$ cat config.mk
export PLATFORM = ihp-sg13g2
export DESIGN_NAME = sensor_hub_aggregator
export DESIGN_NICKNAME = d
export VERILOG_FILES = /design/src/rtl/sensor_hub_aggregator.sv
export SDC_FILE = /design/constraint.sdc
export NUM_CORES = 1
export LEC_CHECK = 0
export ABC_AREA = 0
export BUFFER_PORTS_ARGS = -buffer_cell sg13g2_buf_2
export CORE_MARGIN = 35
export CORE_UTILIZATION = 35
export DETAILED_ROUTE_END_ITERATION = 8
export SYNTH_ARGS = -nofsm -noshare
export SYNTH_HDL_FRONTEND = slang
export SYNTH_SLANG_ARGS = --single-unit
$ cat constraint.sdc
create_clock -name clk -period 3.4 [get_ports clk]
set_input_delay 0.51 -clock clk [delete_from_list [all_inputs] [get_ports clk]]
set_output_delay 0.51 -clock clk [all_outputs]
set_load 0.03 [all_outputs]
$ cat src/rtl/sensor_hub_aggregator.sv
// Multi-channel sensor sample aggregator that serialises latched samples into byte frames.
// Define SENSOR_HUB_CSUM_EN to append an XOR checksum byte to every frame.
module sensor_hub_aggregator #(
  parameter int NUM_CH        = 3,
  parameter int DATA_W        = 16,
  parameter int FLUSH_TIMEOUT = 1024
) (
  input  logic                     clk,
  input  logic                     rst,
  input  logic [NUM_CH-1:0]        ch_enable,
  input  logic [NUM_CH-1:0]        ch_valid,
  input  logic [NUM_CH*DATA_W-1:0] ch_data,
  output logic [7:0]               tx_data,
  output logic                     tx_valid,
  input  logic                     tx_ready,
  output logic                     frame_sent,
  output logic [NUM_CH-1:0]        overrun,
  input  logic                     overrun_clr
);

  localparam int BYTES = DATA_W / 8;
  localparam int CH_W  = (NUM_CH > 1) ? $clog2(NUM_CH) : 1;
  localparam int BI_W  = (BYTES > 1) ? $clog2(BYTES) : 1;
  localparam int CNT_W = $clog2(FLUSH_TIMEOUT + 1);
  localparam logic [7:0] SYNC_BYTE = 8'hA5;

  typedef enum logic [2:0] {
    IDLE,
    SYNC,
    MASK,
`ifdef SENSOR_HUB_CSUM_EN
    DATA,
    CSUM
`else
    DATA
`endif
  } state_t;

  state_t            state;
  logic [NUM_CH-1:0] pending;
  logic [NUM_CH-1:0] frame_mask;
  logic [DATA_W-1:0] hold [NUM_CH];
  logic [DATA_W-1:0] snap [NUM_CH];
  logic [CNT_W-1:0]  flush_cnt;
  logic [CH_W-1:0]   ch_idx;
  logic [BI_W-1:0]   byte_idx;
`ifdef SENSOR_HUB_CSUM_EN
  logic [7:0]        csum;
`endif

  logic [NUM_CH-1:0] active;
  logic [NUM_CH-1:0] capture;
  logic              hs;
  logic              flush_due;
  logic              start;
  logic [CH_W-1:0]   first_ch;
  logic [CH_W-1:0]   next_ch;
  logic              next_found;

  assign active    = pending & ch_enable;
  assign capture   = ch_valid & ch_enable;
  assign hs        = tx_valid && tx_ready;
  assign flush_due = (flush_cnt == CNT_W'(FLUSH_TIMEOUT));
  // The frame_sent cycle is deliberately excluded so back-to-back frames keep a one-cycle gap.
  assign start     = (state == IDLE) && !frame_sent && (active != '0) &&
                     ((active == ch_enable) || flush_due);

  always_comb begin
    first_ch   = '0;
    next_ch    = '0;
    next_found = 1'b0;
    for (int j = NUM_CH - 1; j >= 0; j--) begin
      if (frame_mask[j]) first_ch = CH_W'(j);
      if (frame_mask[j] && (j > int'(ch_idx))) begin
        next_ch    = CH_W'(j);
        next_found = 1'b1;
      end
    end
  end

  function automatic logic [7:0] data_byte(input logic [DATA_W-1:0] word,
                                           input logic [BI_W-1:0]   idx);
    logic [DATA_W-1:0] shifted;
    shifted = word >> (8 * (BYTES - 1 - int'(idx)));
    return shifted[7:0];
  endfunction

  // A capture landing on the frame-start edge re-arms pending without counting as an overrun.
  always_ff @(posedge clk or posedge rst) begin
    if (rst) begin
      pending <= '0;
      overrun <= '0;
      for (int i = 0; i < NUM_CH; i++) hold[i] <= '0;
    end else begin
      for (int i = 0; i < NUM_CH; i++) begin
        if (!ch_enable[i]) begin
          pending[i] <= 1'b0;
        end else if (capture[i]) begin
          hold[i]    <= ch_data[i*DATA_W +: DATA_W];
          pending[i] <= 1'b1;
        end else if (start && active[i]) begin
          pending[i] <= 1'b0;
        end
        overrun[i] <= (overrun[i] && !overrun_clr) || (capture[i] && pending[i] && !start);
      end
    end
  end

  always_ff @(posedge clk or posedge rst) begin
    if (rst) begin
      flush_cnt <= '0;
    end else if (start || (active == '0)) begin
      flush_cnt <= '0;
    end else if ((state == IDLE) && !flush_due) begin
      flush_cnt <= flush_cnt + 1'b1;
    end
  end

  always_ff @(posedge clk or posedge rst) begin
    if (rst) begin
      state      <= IDLE;
      tx_data    <= 8'h00;
      tx_valid   <= 1'b0;
      frame_sent <= 1'b0;
      frame_mask <= '0;
      ch_idx     <= '0;
      byte_idx   <= '0;
`ifdef SENSOR_HUB_CSUM_EN
      csum       <= 8'h00;
`endif
      for (int i = 0; i < NUM_CH; i++) snap[i] <= '0;
    end else begin
      frame_sent <= 1'b0;
      case (state)
        IDLE: begin
          if (start) begin
            state      <= SYNC;
            tx_valid   <= 1'b1;
            tx_data    <= SYNC_BYTE;
            frame_mask <= active;
`ifdef SENSOR_HUB_CSUM_EN
            csum       <= 8'h00;
`endif
            for (int i = 0; i < NUM_CH; i++) begin
              if (active[i]) snap[i] <= hold[i];
            end
          end
        end
        SYNC: begin
          if (hs) begin
            state   <= MASK;
            tx_data <= 8'(frame_mask);
          end
        end
        MASK: begin
          if (hs) begin
            state    <= DATA;
            ch_idx   <= first_ch;
            byte_idx <= '0;
            tx_data  <= data_byte(snap[first_ch], '0);
`ifdef SENSOR_HUB_CSUM_EN
            csum     <= csum ^ tx_data;
`endif
          end
        end
        DATA: begin
          if (hs) begin
`ifdef SENSOR_HUB_CSUM_EN
            csum <= csum ^ tx_data;
`endif
            if (byte_idx != BI_W'(BYTES - 1)) begin
              byte_idx <= byte_idx + 1'b1;
              tx_data  <= data_byte(snap[ch_idx], byte_idx + 1'b1);
            end else if (next_found) begin
              ch_idx   <= next_ch;
              byte_idx <= '0;
              tx_data  <= data_byte(snap[next_ch], '0);
            end else begin
`ifdef SENSOR_HUB_CSUM_EN
              state   <= CSUM;
              tx_data <= csum ^ tx_data;
`else
              state      <= IDLE;
              tx_valid   <= 1'b0;
              tx_data    <= 8'h00;
              frame_sent <= 1'b1;
`endif
            end
          end
        end
`ifdef SENSOR_HUB_CSUM_EN
        CSUM: begin
          if (hs) begin
            state      <= IDLE;
            tx_valid   <= 1'b0;
            tx_data    <= 8'h00;
            frame_sent <= 1'b1;
          end
        end
`endif
        default: begin
          state    <= IDLE;
          tx_valid <= 1'b0;
          tx_data  <= 8'h00;
        end
      endcase
    end
  end

endmodule

$ cat ihp-sg13g2_excerpts/config.mk
# Some lines of ihp-sg13g2/config.mk
# The design's config.mk overrides what is set with ?=.
export DONT_USE_CELLS += \
sg13g2_lgcp_1 \
sg13g2_sighold \
sg13g2_slgcp_1 \
sg13g2_dfrbp_2
export IO_PLACER_V ?= Metal2
export IO_PLACER_H ?= Metal3
export MIN_ROUTING_LAYER    ?= Metal2
export MAX_ROUTING_LAYER    ?= Metal5
$ cat ihp-sg13g2_excerpts/tech.lef
# Some lines of ihp-sg13g2/lef/sg13g2_tech.lef
LAYER Metal1
  TYPE ROUTING ;
  DIRECTION HORIZONTAL ;
  PITCH 0.42 ;
  WIDTH 0.16 ;
END Metal1
LAYER Metal2
  TYPE ROUTING ;
  DIRECTION VERTICAL ;
  PITCH 0.48 ;
  WIDTH 0.20 ;
END Metal2
LAYER Metal3
  TYPE ROUTING ;
  DIRECTION HORIZONTAL ;
  PITCH 0.42 ;
  WIDTH 0.20 ;
END Metal3
LAYER Metal4
  TYPE ROUTING ;
  DIRECTION VERTICAL ;
  PITCH 0.48 ;
  WIDTH 0.20 ;
END Metal4
LAYER Metal5
  TYPE ROUTING ;
  DIRECTION HORIZONTAL ;
  PITCH 0.42 ;
  WIDTH 0.20 ;
END Metal5
# Some lines of ihp-sg13g2/lef/sg13g2_stdcell.lef
SITE CoreSite
  CLASS CORE ;
  SIZE 0.48 BY 3.78 ;
END CoreSite
$ cat ihp-sg13g2_excerpts/setRC.tcl
# Some lines of ihp-sg13g2/setRC.tcl
# Resistance in kohm and capacitance in pF, per um of wire. Final timing uses extracted values instead.
set_layer_rc -layer Metal2 -resistance 2.53519E-03 -capacitance 1.69121E-04
set_layer_rc -layer Metal3 -resistance 1.54329E-03 -capacitance 1.82832E-04
set_layer_rc -layer Metal4 -resistance 6.31424E-04 -capacitance 1.66454E-04
set_layer_rc -layer Metal5 -resistance 6.84051E-04 -capacitance 8.57431E-05
set_wire_rc -signal -resistance 2.07259E-03 -capacitance 1.73072E-04
set_wire_rc -clock -resistance 2.48603E-03 -capacitance 1.44812E-04
$ cat ihp-sg13g2_excerpts/cells.lib
/* An excerpt, not the whole library; the values are those that the flow read. It holds, for a
   selection of cell families, the type with the most instances after synthesis (run 1). Some cells
   of the worst setup path after layout (run 1) are included. Delay tables are given for some arcs
   of that path. Where several tables fit an arc's edges, the slowest sets its delay; tables that
   set no delay on this path are left out. Other cells, attributes and tables are omitted. */
/* ihp-sg13g2/lib/sg13g2_stdcell_typ_1p20V_25C.lib */
library (sg13g2_stdcell_typ_1p20V_25C) {
  delay_model : table_lookup;
  capacitive_load_unit (1,pf);
  leakage_power_unit : "1pW";
  time_unit : "1ns";
  voltage_unit : "1V";
  nom_temperature : 25;
  nom_voltage : 1.2;
  operating_conditions (sg13g2_stdcell_typ_1p20V_25C) {
    process : 1;
    temperature : 25;
    voltage : 1.2;
  }
  lu_table_template (TIMING_DELAY_7x7ds1) {
    variable_1 : input_net_transition;
    variable_2 : total_output_net_capacitance;
  }
  cell (sg13g2_dfrbpq_1) {
    area : 48.9888;
    cell_leakage_power : 510.516;
    pin (Q) {
      direction : "output";
      function : "IQ";
    }
    pin (CLK) {
      direction : "input";
      capacitance : 0.00276968;
    }
    pin (D) {
      direction : "input";
      capacitance : 0.00141962;
    }
    pin (RESET_B) {
      direction : "input";
      capacitance : 0.00508666;
    }
    ff (IQ,IQN) {
      clear : "RESET_B'";
      clocked_on : "CLK";
      next_state : "D";
    }
  }
  cell (sg13g2_inv_1) {
    area : 5.4432;
    cell_leakage_power : 63.0032;
    pin (Y) {
      direction : "output";
      function : "!(A)";
    }
    pin (A) {
      direction : "input";
      capacitance : 0.00286745;
    }
  }
  cell (sg13g2_mux2_1) {
    area : 18.144;
    cell_leakage_power : 246.339;
    pin (X) {
      direction : "output";
      function : "(!S*A0)+(S*A1)";
      timing () {
        related_pin : "S";
        timing_sense : negative_unate;
        timing_type : combinational;
        when : "(A0 * !A1)";
        cell_fall (TIMING_DELAY_7x7ds1) {
          index_1 ("0.0186, 0.0966, 0.174, 0.3294, 0.6408, 1.263, 2.5074");
          index_2 ("0.001, 0.0234, 0.039, 0.0648, 0.108, 0.18, 0.3");
          values ( \
            "0.138607, 0.204684, 0.240811, 0.299048, 0.395457, 0.555442, 0.821987", \
            "0.171992, 0.237997, 0.274246, 0.332492, 0.428918, 0.58914, 0.855724", \
            "0.193266, 0.259153, 0.295551, 0.353757, 0.450214, 0.610351, 0.876965", \
            "0.223782, 0.289763, 0.326061, 0.384371, 0.480781, 0.640974, 0.90745", \
            "0.268417, 0.334422, 0.370815, 0.429111, 0.525507, 0.685743, 0.952196", \
            "0.330238, 0.396961, 0.433315, 0.491585, 0.588106, 0.748273, 1.01484", \
            "0.412935, 0.481315, 0.517845, 0.576458, 0.672935, 0.833431, 1.0999" \
          );
        }
      }
    }
    pin (A0) {
      direction : "input";
      capacitance : 0.00278055;
    }
    pin (A1) {
      direction : "input";
      capacitance : 0.00288461;
    }
    pin (S) {
      direction : "input";
      capacitance : 0.00505031;
    }
  }
  cell (sg13g2_nor4_2) {
    area : 21.7728;
    pin (Y) {
      direction : "output";
      function : "!(A+B+C+D)";
      timing () {
        related_pin : "A";
        timing_sense : negative_unate;
        timing_type : combinational;
        cell_rise (TIMING_DELAY_7x7ds1) {
          index_1 ("0.0186, 0.0966, 0.174, 0.3294, 0.6408, 1.263, 2.5074");
          index_2 ("0.001, 0.0468, 0.078, 0.1296, 0.216, 0.36, 0.6");
          values ( \
            "0.111204, 0.386114, 0.570494, 0.875226, 1.38517, 2.23498, 3.65122", \
            "0.13666, 0.41212, 0.597162, 0.9026, 1.41326, 2.26325, 3.67965", \
            "0.153314, 0.431654, 0.616906, 0.92241, 1.43355, 2.28362, 3.69974", \
            "0.175937, 0.465974, 0.651832, 0.95763, 1.47227, 2.31937, 3.73643", \
            "0.202236, 0.523651, 0.715443, 1.02435, 1.53574, 2.3867, 3.80406", \
            "0.226634, 0.61119, 0.819002, 1.14323, 1.66535, 2.51877, 3.93516", \
            "0.251214, 0.738489, 0.981652, 1.3404, 1.89618, 2.77534, 4.20275" \
          );
        }
      }
    }
    pin (A) {
      direction : "input";
      capacitance : 0.00575888;
    }
    pin (B) {
      direction : "input";
      capacitance : 0.00571716;
    }
    pin (C) {
      direction : "input";
      capacitance : 0.00567206;
    }
    pin (D) {
      direction : "input";
      capacitance : 0.00553397;
    }
  }
}
# The excerpt's cells in the synthesized netlist (run 1)
synth_cell_usage:
  columns: ["lib_cell", "count", "area_um2"]
  rows:
  - ["dfrbpq_1", 131, 6417.5]
  - ["mux2_1", 115, 2086.6]
  - ["inv_1", 32, 174.2]
  - ["nor4_2", 2, 43.5]
  - ["other types (24)", 219, 2249.4]
  - ["total", 499, 10971.2]

# Cell delays on the worst setup path of the routed design (run 1)
# Loads are pin plus wire capacitance. Wire resistance can move a delay away from a plain table lookup.
layout_launch:
  path_kind: "register to register"
  launch_clk_at_ns: 0.3641
layout_path_arcs:
  columns: ["lib_cell", "pins", "edges", "wire_delay_in_ns", "in_slew_ns", "fanout", "output_load_pF", "arc_delay_ns"]
  rows:
  - ["dfrbpq_1", "CLK->Q", "rise->fall", 0.0000, 0.0241, 6, 0.0342, 0.2354]
  - ["nor4_2", "A->Y", "fall->rise", 0.0006, 0.1102, 1, 0.0047, 0.1617]
  - ["nand4_1", "C->Y", "rise->fall", 0.0000, 0.1042, 3, 0.0155, 0.2247]
  - ["a221oi_1", "A2->Y", "fall->rise", 0.0002, 0.1992, 6, 0.0368, 0.4979]
  - ["or2_2", "A->X", "rise->rise", 0.0015, 0.5092, 6, 0.0312, 0.2669]
  - ["mux2_1", "S->X", "rise->fall", 0.0004, 0.0859, 1, 0.0031, 0.1735]
layout_capture:
  arrival_time_ns: 1.9271
  required_time_ns: 3.6483
  slack_ns: 1.7212

==> results of run 1 <==
[registers in the layout, indices dropped and copies added (netlist names)]
register,flops
overrun,3
flush_cnt,11
tx_valid,1
pending,3
frame_sent,1
tx_data,8
frame_mask,3
byte_idx,1
ch_idx,2
snap,48
hold,48
state,2
[cells in the mapped netlist (all sizes together) (5+ instances only)]
| master | n |
|---|---|
| xor2 | 9 |
| nor3 | 8 |
| and2 | 5 |
| a221oi | 8 |
| nand4 | 10 |
| nand3 | 8 |
| mux2 | 115 |
| inv | 32 |
| nor2 | 25 |
| nand2 | 30 |
| buf | 32 |
| o21ai | 22 |
| a21oi | 11 |
| a21o | 10 |
| a22oi | 12 |
| dfrbpq | 131 |
| nor2b | 12 |
| nand2b | 13 |
[layout by cell type (no fill, tap or decap), drive strengths merged, types with 9 or more instances in the layout]
cell type  Yosys  final
a21o          10     10
nand4         10     10
dfrbpq       131    131
nand2         30     30
xor2           9      9
nor2b         12     12
a21oi         11     11
nor2          25     25
mux2         115    115
inv           32     35
a22oi         12     12
buf           32    162
o21ai         22     22
nand2b        13     13
[per-stage QoR]
step | total power, W | std cells | instance area (µm²)
finish | 0.005686 | 632 | 12990
global route | 0.005902 | 632 | 12990
CTS | 0.005707 | 632 | 12990
detailed placement | 0.003747 | 580 | 11470
global placement | 0.003723 | 580 | 11470
floorplan | 0.003488 | 499 | 10970
[worst min path at each step]
stage,to,slack [ns],depth (start not counted)
after floorplan,snap[1],0.30,1
after global placement,overrun[0],0.28,2
after detailed placement,overrun[2],0.29,2
after CTS,overrun[0],0.30,2
after global routing,hold[16],0.29,2
final,overrun[2],0.30,2
[report_power, final]
part	internal, W	switching (W)	total (W)
Clock	0.00139	0.000560	0.00196
Sequential	0.00263	0.000202	0.00283
Combinational	0.000441	0.000456	0.000897
[final cells by class]
cell class / instances / area [µm²]
multi-input combinational: 304 / 3930
fill: 1779 / 17720
inverter: 32 / 174.2
sequential: 131 / 6418
timing repair buffer: 113 / 947.1
clock inverter: 3 / 16.33
clock buffer: 49 / 1504
[metal layers]
| metal | wire length (µm) | global-route usage (%) |
|---|---|---|
| Metal2 | 11170 | 10.95 |
| Metal3 | 9341 | 7.417 |
| Metal4 | 299 | 0 |
| Metal5 | 12 | 0 |
[critical path, stage by stage, from the launching register on]
cell	delay [ns]
dfrbpq_1	0.24
nor4_2	0.16
nand4_1	0.22
a221oi_1	0.50
or2_2	0.27
mux2_1	0.17
[logic make-up (layout without fill, tap and decap cells)]
family / after synthesis / count (layout)
compound gates: 63 / 63
xor+xnor: 11 / 11
buf+inv: 64 / 197
flops: 131 / 131
mux: 115 / 115
simple gates: 115 / 115
==> impl_metrics.tcl, run 1 <==
set metrics [dict create \
    drv_fanout 1 \
    worst-path-max-fanout 6 \
    leakagePower_nw 1208 \
    port_buffers 70 \
    cp.required_ns 3.65 \
    ant_nets 0 \
    cts_tree "done" \
    antenna_found_initial 0 \
    finalHoldWorstSlack_ns 0.3002 \
    dieArea_um2 61030 \
    worstPathArrival_ns 1.93 \
    final_net_count 689 \
    tns_ns 0 \
    die_y_um 247.1 \
    vias 4005 \
    violations "fanout limit" \
    place_ws_ns 1.625 \
    clock_latency_ns 0.37 \
    r2r_slack_ns 1.72 \
    cts_hold_buf 0 \
    synth_top_cell_by_area "dfrbpq_1" \
    tap_cells 0 \
    synthesis.nets 557 \
    clockBufferDepth 3 \
    synth-simple-area-share_pct 9.212 \
    drc 0 \
    path_clk_slew_ns 0.02 \
    viasPerCell 6.337 \
    final_util_pct 42.29 \
    outcome "complete, but fails checks" \
    grt_first_pass_wirelength_um 31180 \
    finalWeightedCongestion 0.5087 \
    grt_pass1_vias 4268 \
    avgRoutedWirePerCell_um 32.94 \
    synth_compound_area_share_pct 6.131 \
    yosys-top-cells-area "dfrbpq_1 58%, mux2_1 19%, nand2_1 2.0%" \
    startpoint_type "flip-flop" \
    synth_seq_cells 131 \
    crit_type "reg -> reg" \
    synth.mux.area_fraction_pct 19.02 \
    power_density_nw_per_um2 437.7 \
    dp_hpwl_um 16440 \
    r2r_start "flush_cnt[2]" \
    tightest_slew_ns 0.5092 \
    hp-start "overrun[2]" \
    grt_util_all_layers_pct 4.508 \
    area_growth_pct 18.39 \
    crit_path_start "flush_cnt[2]" \
    reg2reg_depth 5 \
    synth_comb_area_leader "multiplexers" \
    cts_buffers 49 \
    clock-sinks 131 \
    overflow 0 \
    fp.dieW_um 247.1 \
    ctsResizeCount 0 \
    seq_area_frac_synth_pct 58.49 \
    syn-instance-count 499 \
    max_cap_violations 0 \
    syn-cell-area_um2 10970 \
    final-hold-violation-count 0 \
    setup_viol 0 \
    drtPass1Iterations 4 \
    fin_crit_ns 1.679 \
    hp-class "reg -> reg" \
    maxSlewViolCount 0 \
    fin_crit_sh_pct 49.38 \
    rsz0062_at_grt "no" \
    yosys_warnings 1 \
    start_util_pct 35.72 \
    slew_headroom_pct 79.69 \
    crit_end "tx_data[3]" \
    end_kind "flip-flop" \
    fp.coreArea_um2 30710 \
    max_freq_mhz 595.7 \
    routed_wl_um 20820 \
    drt_iter0_markers 142 \
    fp-row-count 46 \
    cts_setup_buffers 0 \
    ir_drop_mv 4.705 \
    htreeDepth 5 \
    r2r_end "tx_data[3]" \
    cts_root_buffer "buf_8" \
    diodes 0 \
    syn_area_per_cell_um2 21.99 \
    synth_top_area_share_pct 58.49 \
    fin_ws_ns 1.721 \
    synthXorXnorAreaFrac_pct 1.455 \
    drive_above_1_share_pct 19.94 \
    synth-main-ff-cell "dfrbpq_1" \
    ys_types 28 \
    io_pins 71 \
    grt_start_max_net_pins 17 \
    finClkSkew_ns 0.01427 \
]
Note: power is estimated with default switching activity, not from simulation.
==> run 2: changes to the inputs <==
clock period = 1.5 ns   (was 3.4 ns; I/O delays follow)
==> impl_metrics.tcl, run 2 (synthesis gave the netlist of run 1 again) <==
set metrics [dict create \
    outcome "complete, but fails checks" \
    violations "fanout limit" \
    tap_cells 0 \
    final_net_count 708 \
    diodes 0 \
    fp.dieW_um 247.1 \
    maxSlewViolCount 0 \
    routed_wl_um 21160 \
    overflow 0 \
    tightest_slew_ns 0.3517 \
    avgRoutedWirePerCell_um 32.50 \
    reg_top3 "hold x48, snap x48, flush_cnt x11" \
    power_density_nw_per_um2 979.0 \
    htreeDepth 5 \
    clock-sinks 131 \
    path_cells "nor3_1, nand4_1, a21o_2, nor2_2, buf_2, mux2_1" \
    area_growth_pct 20.32 \
    crit_end "snap[11]" \
    dieArea_um2 61030 \
    p_int_w 0.01016 \
    cts_hold_buf 0 \
    cts_buffers 49 \
    drtPass1Iterations 4 \
    ir_drop_mv 13.93 \
    worst-path-max-fanout 8 \
    placed_area_um2 11650 \
    io_pins 71 \
    path_clk_slew_ns 0.02 \
    max_cap_violations 0 \
    fp-row-count 46 \
    die_y_um 247.1 \
    crit_type "reg -> reg" \
    viasPerCell 6.229 \
    worst_path_max_delay_cell "a21o_2" \
    reg2reg_depth 6 \
    hp-class "in -> reg" \
    port_buffers 70 \
    p_comb_share_pct 16.2 \
    grt_first_pass_wirelength_um 32280 \
    dp_hpwl_um 16600 \
    fin_crit_sh_pct 93.89 \
    worst-path-stages 6 \
    multi_input_area_um2 3932 \
    drv_fanout 1 \
    seq_area_um2 6418 \
    final-hold-violation-count 0 \
    switching_share_pct 21.41 \
    leakagePower_nw 1197 \
    clock_latency_ns 0.36 \
    fin_cells 651 \
    r2r_start "flush_cnt[6]" \
    ant_nets 0 \
    end_kind "flip-flop" \
    grt_start_max_net_pins 17 \
    drc 0 \
    cp.required_ns 1.74 \
    final_common_cell "dfrbpq_1" \
    fin_crit_ns 1.408 \
    fp.coreArea_um2 30710 \
    drt_iter0_markers 164 \
    max_stage_delay_ns 0.25 \
    setup_viol 0 \
    start_util_pct 35.72 \
    cts_tree "done" \
    slew_headroom_pct 85.97 \
    vias 4055 \
    final_util_pct 42.98 \
    finalHoldWorstSlack_ns 0.05386 \
    fin_ws_ns 0.09163 \
    crit_path_start "flush_cnt[6]" \
    crit_family "simple AND/OR/NAND/NOR gates" \
    r2r_end "snap[11]" \
    startpoint_type "flip-flop" \
    finClkSkew_ns 0.007925 \
    power_frac_seq_pct 49.6 \
    r2r_slack_ns 0.09 \
    place_ws_ns 0.03906 \
    drive_above_1_share_pct 21.66 \
    p_sw_w 0.002767 \
    clockBufferDepth 3 \
    pwr-share-clk_pct 34.2 \
    grt_util_all_layers_pct 4.655 \
    worstPathArrival_ns 1.65 \
    finalWeightedCongestion 0.5096 \
    nFillCells 1777 \
    cts_root_buffer "buf_8" \
    max_freq_mhz 710.0 \
    placed_cells 596 \
    crit_buf_inv 1 \
    hold_path_depth 2 \
    antenna_found_initial 0 \
    final_cell_area_um2 13200 \
    layout_common_cells "131 x dfrbpq_1, 115 x mux2_1, 80 x buf_2" \
    grt_pass1_vias 4427 \
]
-- run 2: cell count changes in the layout (fill, tap and decap cells not counted) --
cell / previous run / this run
buf_2: 70 / 80
buf_1: 43 / 49
buf_8: 33 / 36
a21o_1: 10 / 9
a21o_2: 0 / 1
inv_1: 35 / 34
inv_4: 0 / 1
-- run 2: metrics by stage --
step	setup TNS (ns)	total power (W)
floorplan	0	0.007876
global placement	0	0.008488
detailed placement	0	0.008544
CTS	0	0.01299
global route	-0.3084	0.01346
finish	0	0.01292
-- run 2: timing repair --
item                       CTS  global route
gates resized for setup      0             3
setup endpoints to repair    0            32
setup buffers                0             3
-- run 2: worst min path at each step --
stage	slack, ns	startpoint	endpoint
final	0.05	ch_data[5]	hold[37]
after global routing	0.01	ch_data[5]	hold[37]
after CTS	0.02	ch_data[15]	hold[47]
after detailed placement	0.28	overrun[2]	overrun[2]
after global placement	0.28	overrun[2]	overrun[2]
after floorplan	0.30	snap[1]	snap[1]
-- run 2: cell type report --
cell class              count  share of cell area, %
repair buffers            132                  8.727
clock buffers              49                  11.39
multi-input cells         304                  29.78
flip-flops and latches    131                  48.61
clock inverters             3                 0.1237
inverters                  32                  1.361
-- run 2: power by group through the flow --
stage | logic, W | registers, W | clock network [W]
after floorplan | 0.00156 | 0.00632 | 0
after global placement | 0.00204 | 0.00645 | 0
after detailed placement | 0.00208 | 0.00646 | 0
after CTS | 0.00209 | 0.00644 | 0.00446
after global routing | 0.00230 | 0.00652 | 0.00464
final | 0.00209 | 0.00641 | 0.00442
-- run 2: metal layers --
layer / routed length [µm] / track usage (%) / share of wire (%) / vias to the layer above
Metal5: 20 / 0 / 0.095 / -
Metal4: 662 / 0 / 3.1 / 3
Metal3: 9448 / 7.623 / 45 / 81
Metal2: 11020 / 11.36 / 52 / 1839
Metal1: - / - / - / 2132
==> run 3: changes to the inputs <==
GPL_TIMING_DRIVEN = 0   (was unset)
clock period = 1.55 ns   (was 1.5 ns; I/O delays follow)
==> impl_metrics.tcl, run 3 (synthesis gave the netlist of run 1 again) <==
set metrics [dict create \
    grt_first_pass_wirelength_um 33410 \
    layout_common_cells "131 x dfrbpq_1, 115 x mux2_1, 78 x buf_2" \
    die_y_um 247.1 \
    clock_latency_ns 0.37 \
    path_cells "nor4_2, nand4_1, buf_2, a21o_1, buf_8, nor2_2, buf_8, buf_16, buf_4, mux2_1" \
    drv_fanout 1 \
    drtPass1Iterations 4 \
    final_net_count 722 \
    dp_hpwl_um 17550 \
    cts_buffers 49 \
    cp_common_cell "buf_8" \
    fp.dieW_um 247.1 \
    finalHoldWorstSlack_ns 0.05592 \
    r2r_slack_ns 0.08 \
    worst_path_max_delay_cell "dfrbpq_1" \
    tightest_slew_ns 0.3049 \
    ant_nets 0 \
    reg_top3 "hold x48, snap x48, flush_cnt x11" \
    violations "fanout limit" \
    maxSlewViolCount 0 \
    r2r_end "snap[4]" \
    reg2reg_depth 10 \
    grt_pass1_vias 4430 \
    finalWeightedCongestion 0.5060 \
    switching_share_pct 21.81 \
    p_comb_share_pct 17.8 \
    overflow 0 \
    hold_path_depth 2 \
    diodes 0 \
    grt_util_all_layers_pct 4.871 \
    cp.required_ns 1.78 \
    worstPathArrival_ns 1.70 \
    dieArea_um2 61030 \
    outcome "complete, but fails checks" \
    fin_crit_ns 1.466 \
    end_kind "flip-flop" \
    crit_buf_inv 5 \
    p_sw_w 0.002764 \
    ir_drop_mv 11.28 \
    p_int_w 0.009909 \
    clockBufferDepth 3 \
    routed_wl_um 22500 \
    startpoint_type "flip-flop" \
    start_util_pct 35.72 \
    final-hold-violation-count 0 \
    drive_above_1_share_pct 22.56 \
    tns_ns 0 \
    r2r_start "flush_cnt[4]" \
    hp-class "in -> reg" \
    worst-path-max-fanout 8 \
    setup_viol 0 \
    fin_crit_sh_pct 94.55 \
    hp-start "ch_data[34]" \
    whs_endpoint "hold[2]" \
    port_buffers 70 \
    path_clk_slew_ns 0.02 \
    cts_root_buffer "buf_8" \
    clock-sinks 131 \
    fp.coreArea_um2 30710 \
    finClkSkew_ns 0.01323 \
    fp-row-count 46 \
    tap_cells 0 \
    io_pins 71 \
    leakagePower_nw 1188 \
    power_frac_seq_pct 48.4 \
    grt_start_max_net_pins 17 \
    cts_tree "done" \
    pwr-share-clk_pct 33.8 \
    htreeDepth 5 \
    drc 0 \
    vias 4210 \
    max_cap_violations 0 \
    cts_hold_buf 0 \
    max_freq_mhz 682.3 \
    final_common_cell "dfrbpq_1" \
    power_density_nw_per_um2 937.2 \
    rsz0062_at_grt "no" \
    crit_family "buffers and inverters" \
    avgRoutedWirePerCell_um 33.83 \
    drt_iter0_markers 132 \
    slew_headroom_pct 87.84 \
    viasPerCell 6.331 \
    crit_type "reg -> reg" \
    max_stage_delay_ns 0.21 \
    antenna_found_initial 0 \
    area_growth_pct 23.25 \
]
-- run 3: final cells by class --
| type | count | area (µm²) |
|---|---|---|
| fill | 1748 | 17190 |
| sequential | 131 | 6418 |
| multi-input combinational | 304 | 3937 |
| clock buffer | 49 | 1504 |
| timing repair buffer | 114 | 1009 |
| buffer | 32 | 459.0 |
| inverter | 32 | 179.6 |
| clock inverter | 3 | 16.33 |
-- run 3: worst max path at each step --
stage / start / to / slack [ns] / depth (start not counted)
detailed placement: flush_cnt[6] / snap[17] / -0.25 / 10
floorplan: flush_cnt[2] / snap[15] / 0.27 / 9
finish: flush_cnt[4] / snap[4] / 0.08 / 10
CTS: flush_cnt[2] / snap[16] / 0.03 / 10
global placement: flush_cnt[2] / snap[18] / 0.06 / 9
global route: flush_cnt[9] / snap[4] / 0.003 / 10
-- run 3: worst reg2reg max path, stage delays in order, from the launching register on --
cell and delay, ns:
dfrbpq_1 0.21, nor4_2 0.15, nand4_1 0.12, buf_2 0.11
a21o_1 0.13, buf_8 0.09, nor2_2 0.07, buf_8 0.10
buf_16 0.07, buf_4 0.11, mux2_1 0.17
-- run 3: layer usage --
metal	track usage (%)	part of all wire, %	routed length [µm]	up-vias
Metal1	-	-	-	2169
Metal2	11.84	53	11840	1924
Metal3	7.867	44	9868	113
Metal4	0.1808	3.2	726	4
Metal5	0	0.25	56	-
-- run 3: metrics by stage --
stage                     instance area, µm²  setup WS, ns  power, W  cells  utilization, %
final                                  13520       0.08443   0.01267    665           44.03
after detailed placement               11900       -0.2474  0.008383    608           38.73
after floorplan                        10980        0.2703  0.007621    499               -
after CTS                              13460       0.03075   0.01270    661           43.84
after global routing                   13520      0.002705   0.01318    665           44.03
after global placement                 11610       0.05541  0.008242    569           37.81
-- run 3: power groups by stage --
stage / Sequential, W / Combinational (W) / Clock (W)
final: 0.00614 / 0.00225 / 0.00428
after global placement: 0.00617 / 0.00208 / 0
after CTS: 0.00615 / 0.00223 / 0.00431
after global routing: 0.00622 / 0.00247 / 0.00449
after detailed placement: 0.00618 / 0.00220 / 0
after floorplan: 0.00611 / 0.00151 / 0
-- run 3: repair_timing --
action | CTS | global route
endpoints found under the setup margin | 26 | 29
pin swaps | 3 | 3
setup buffers | 1 | 4
gates resized for setup | 9 | 6
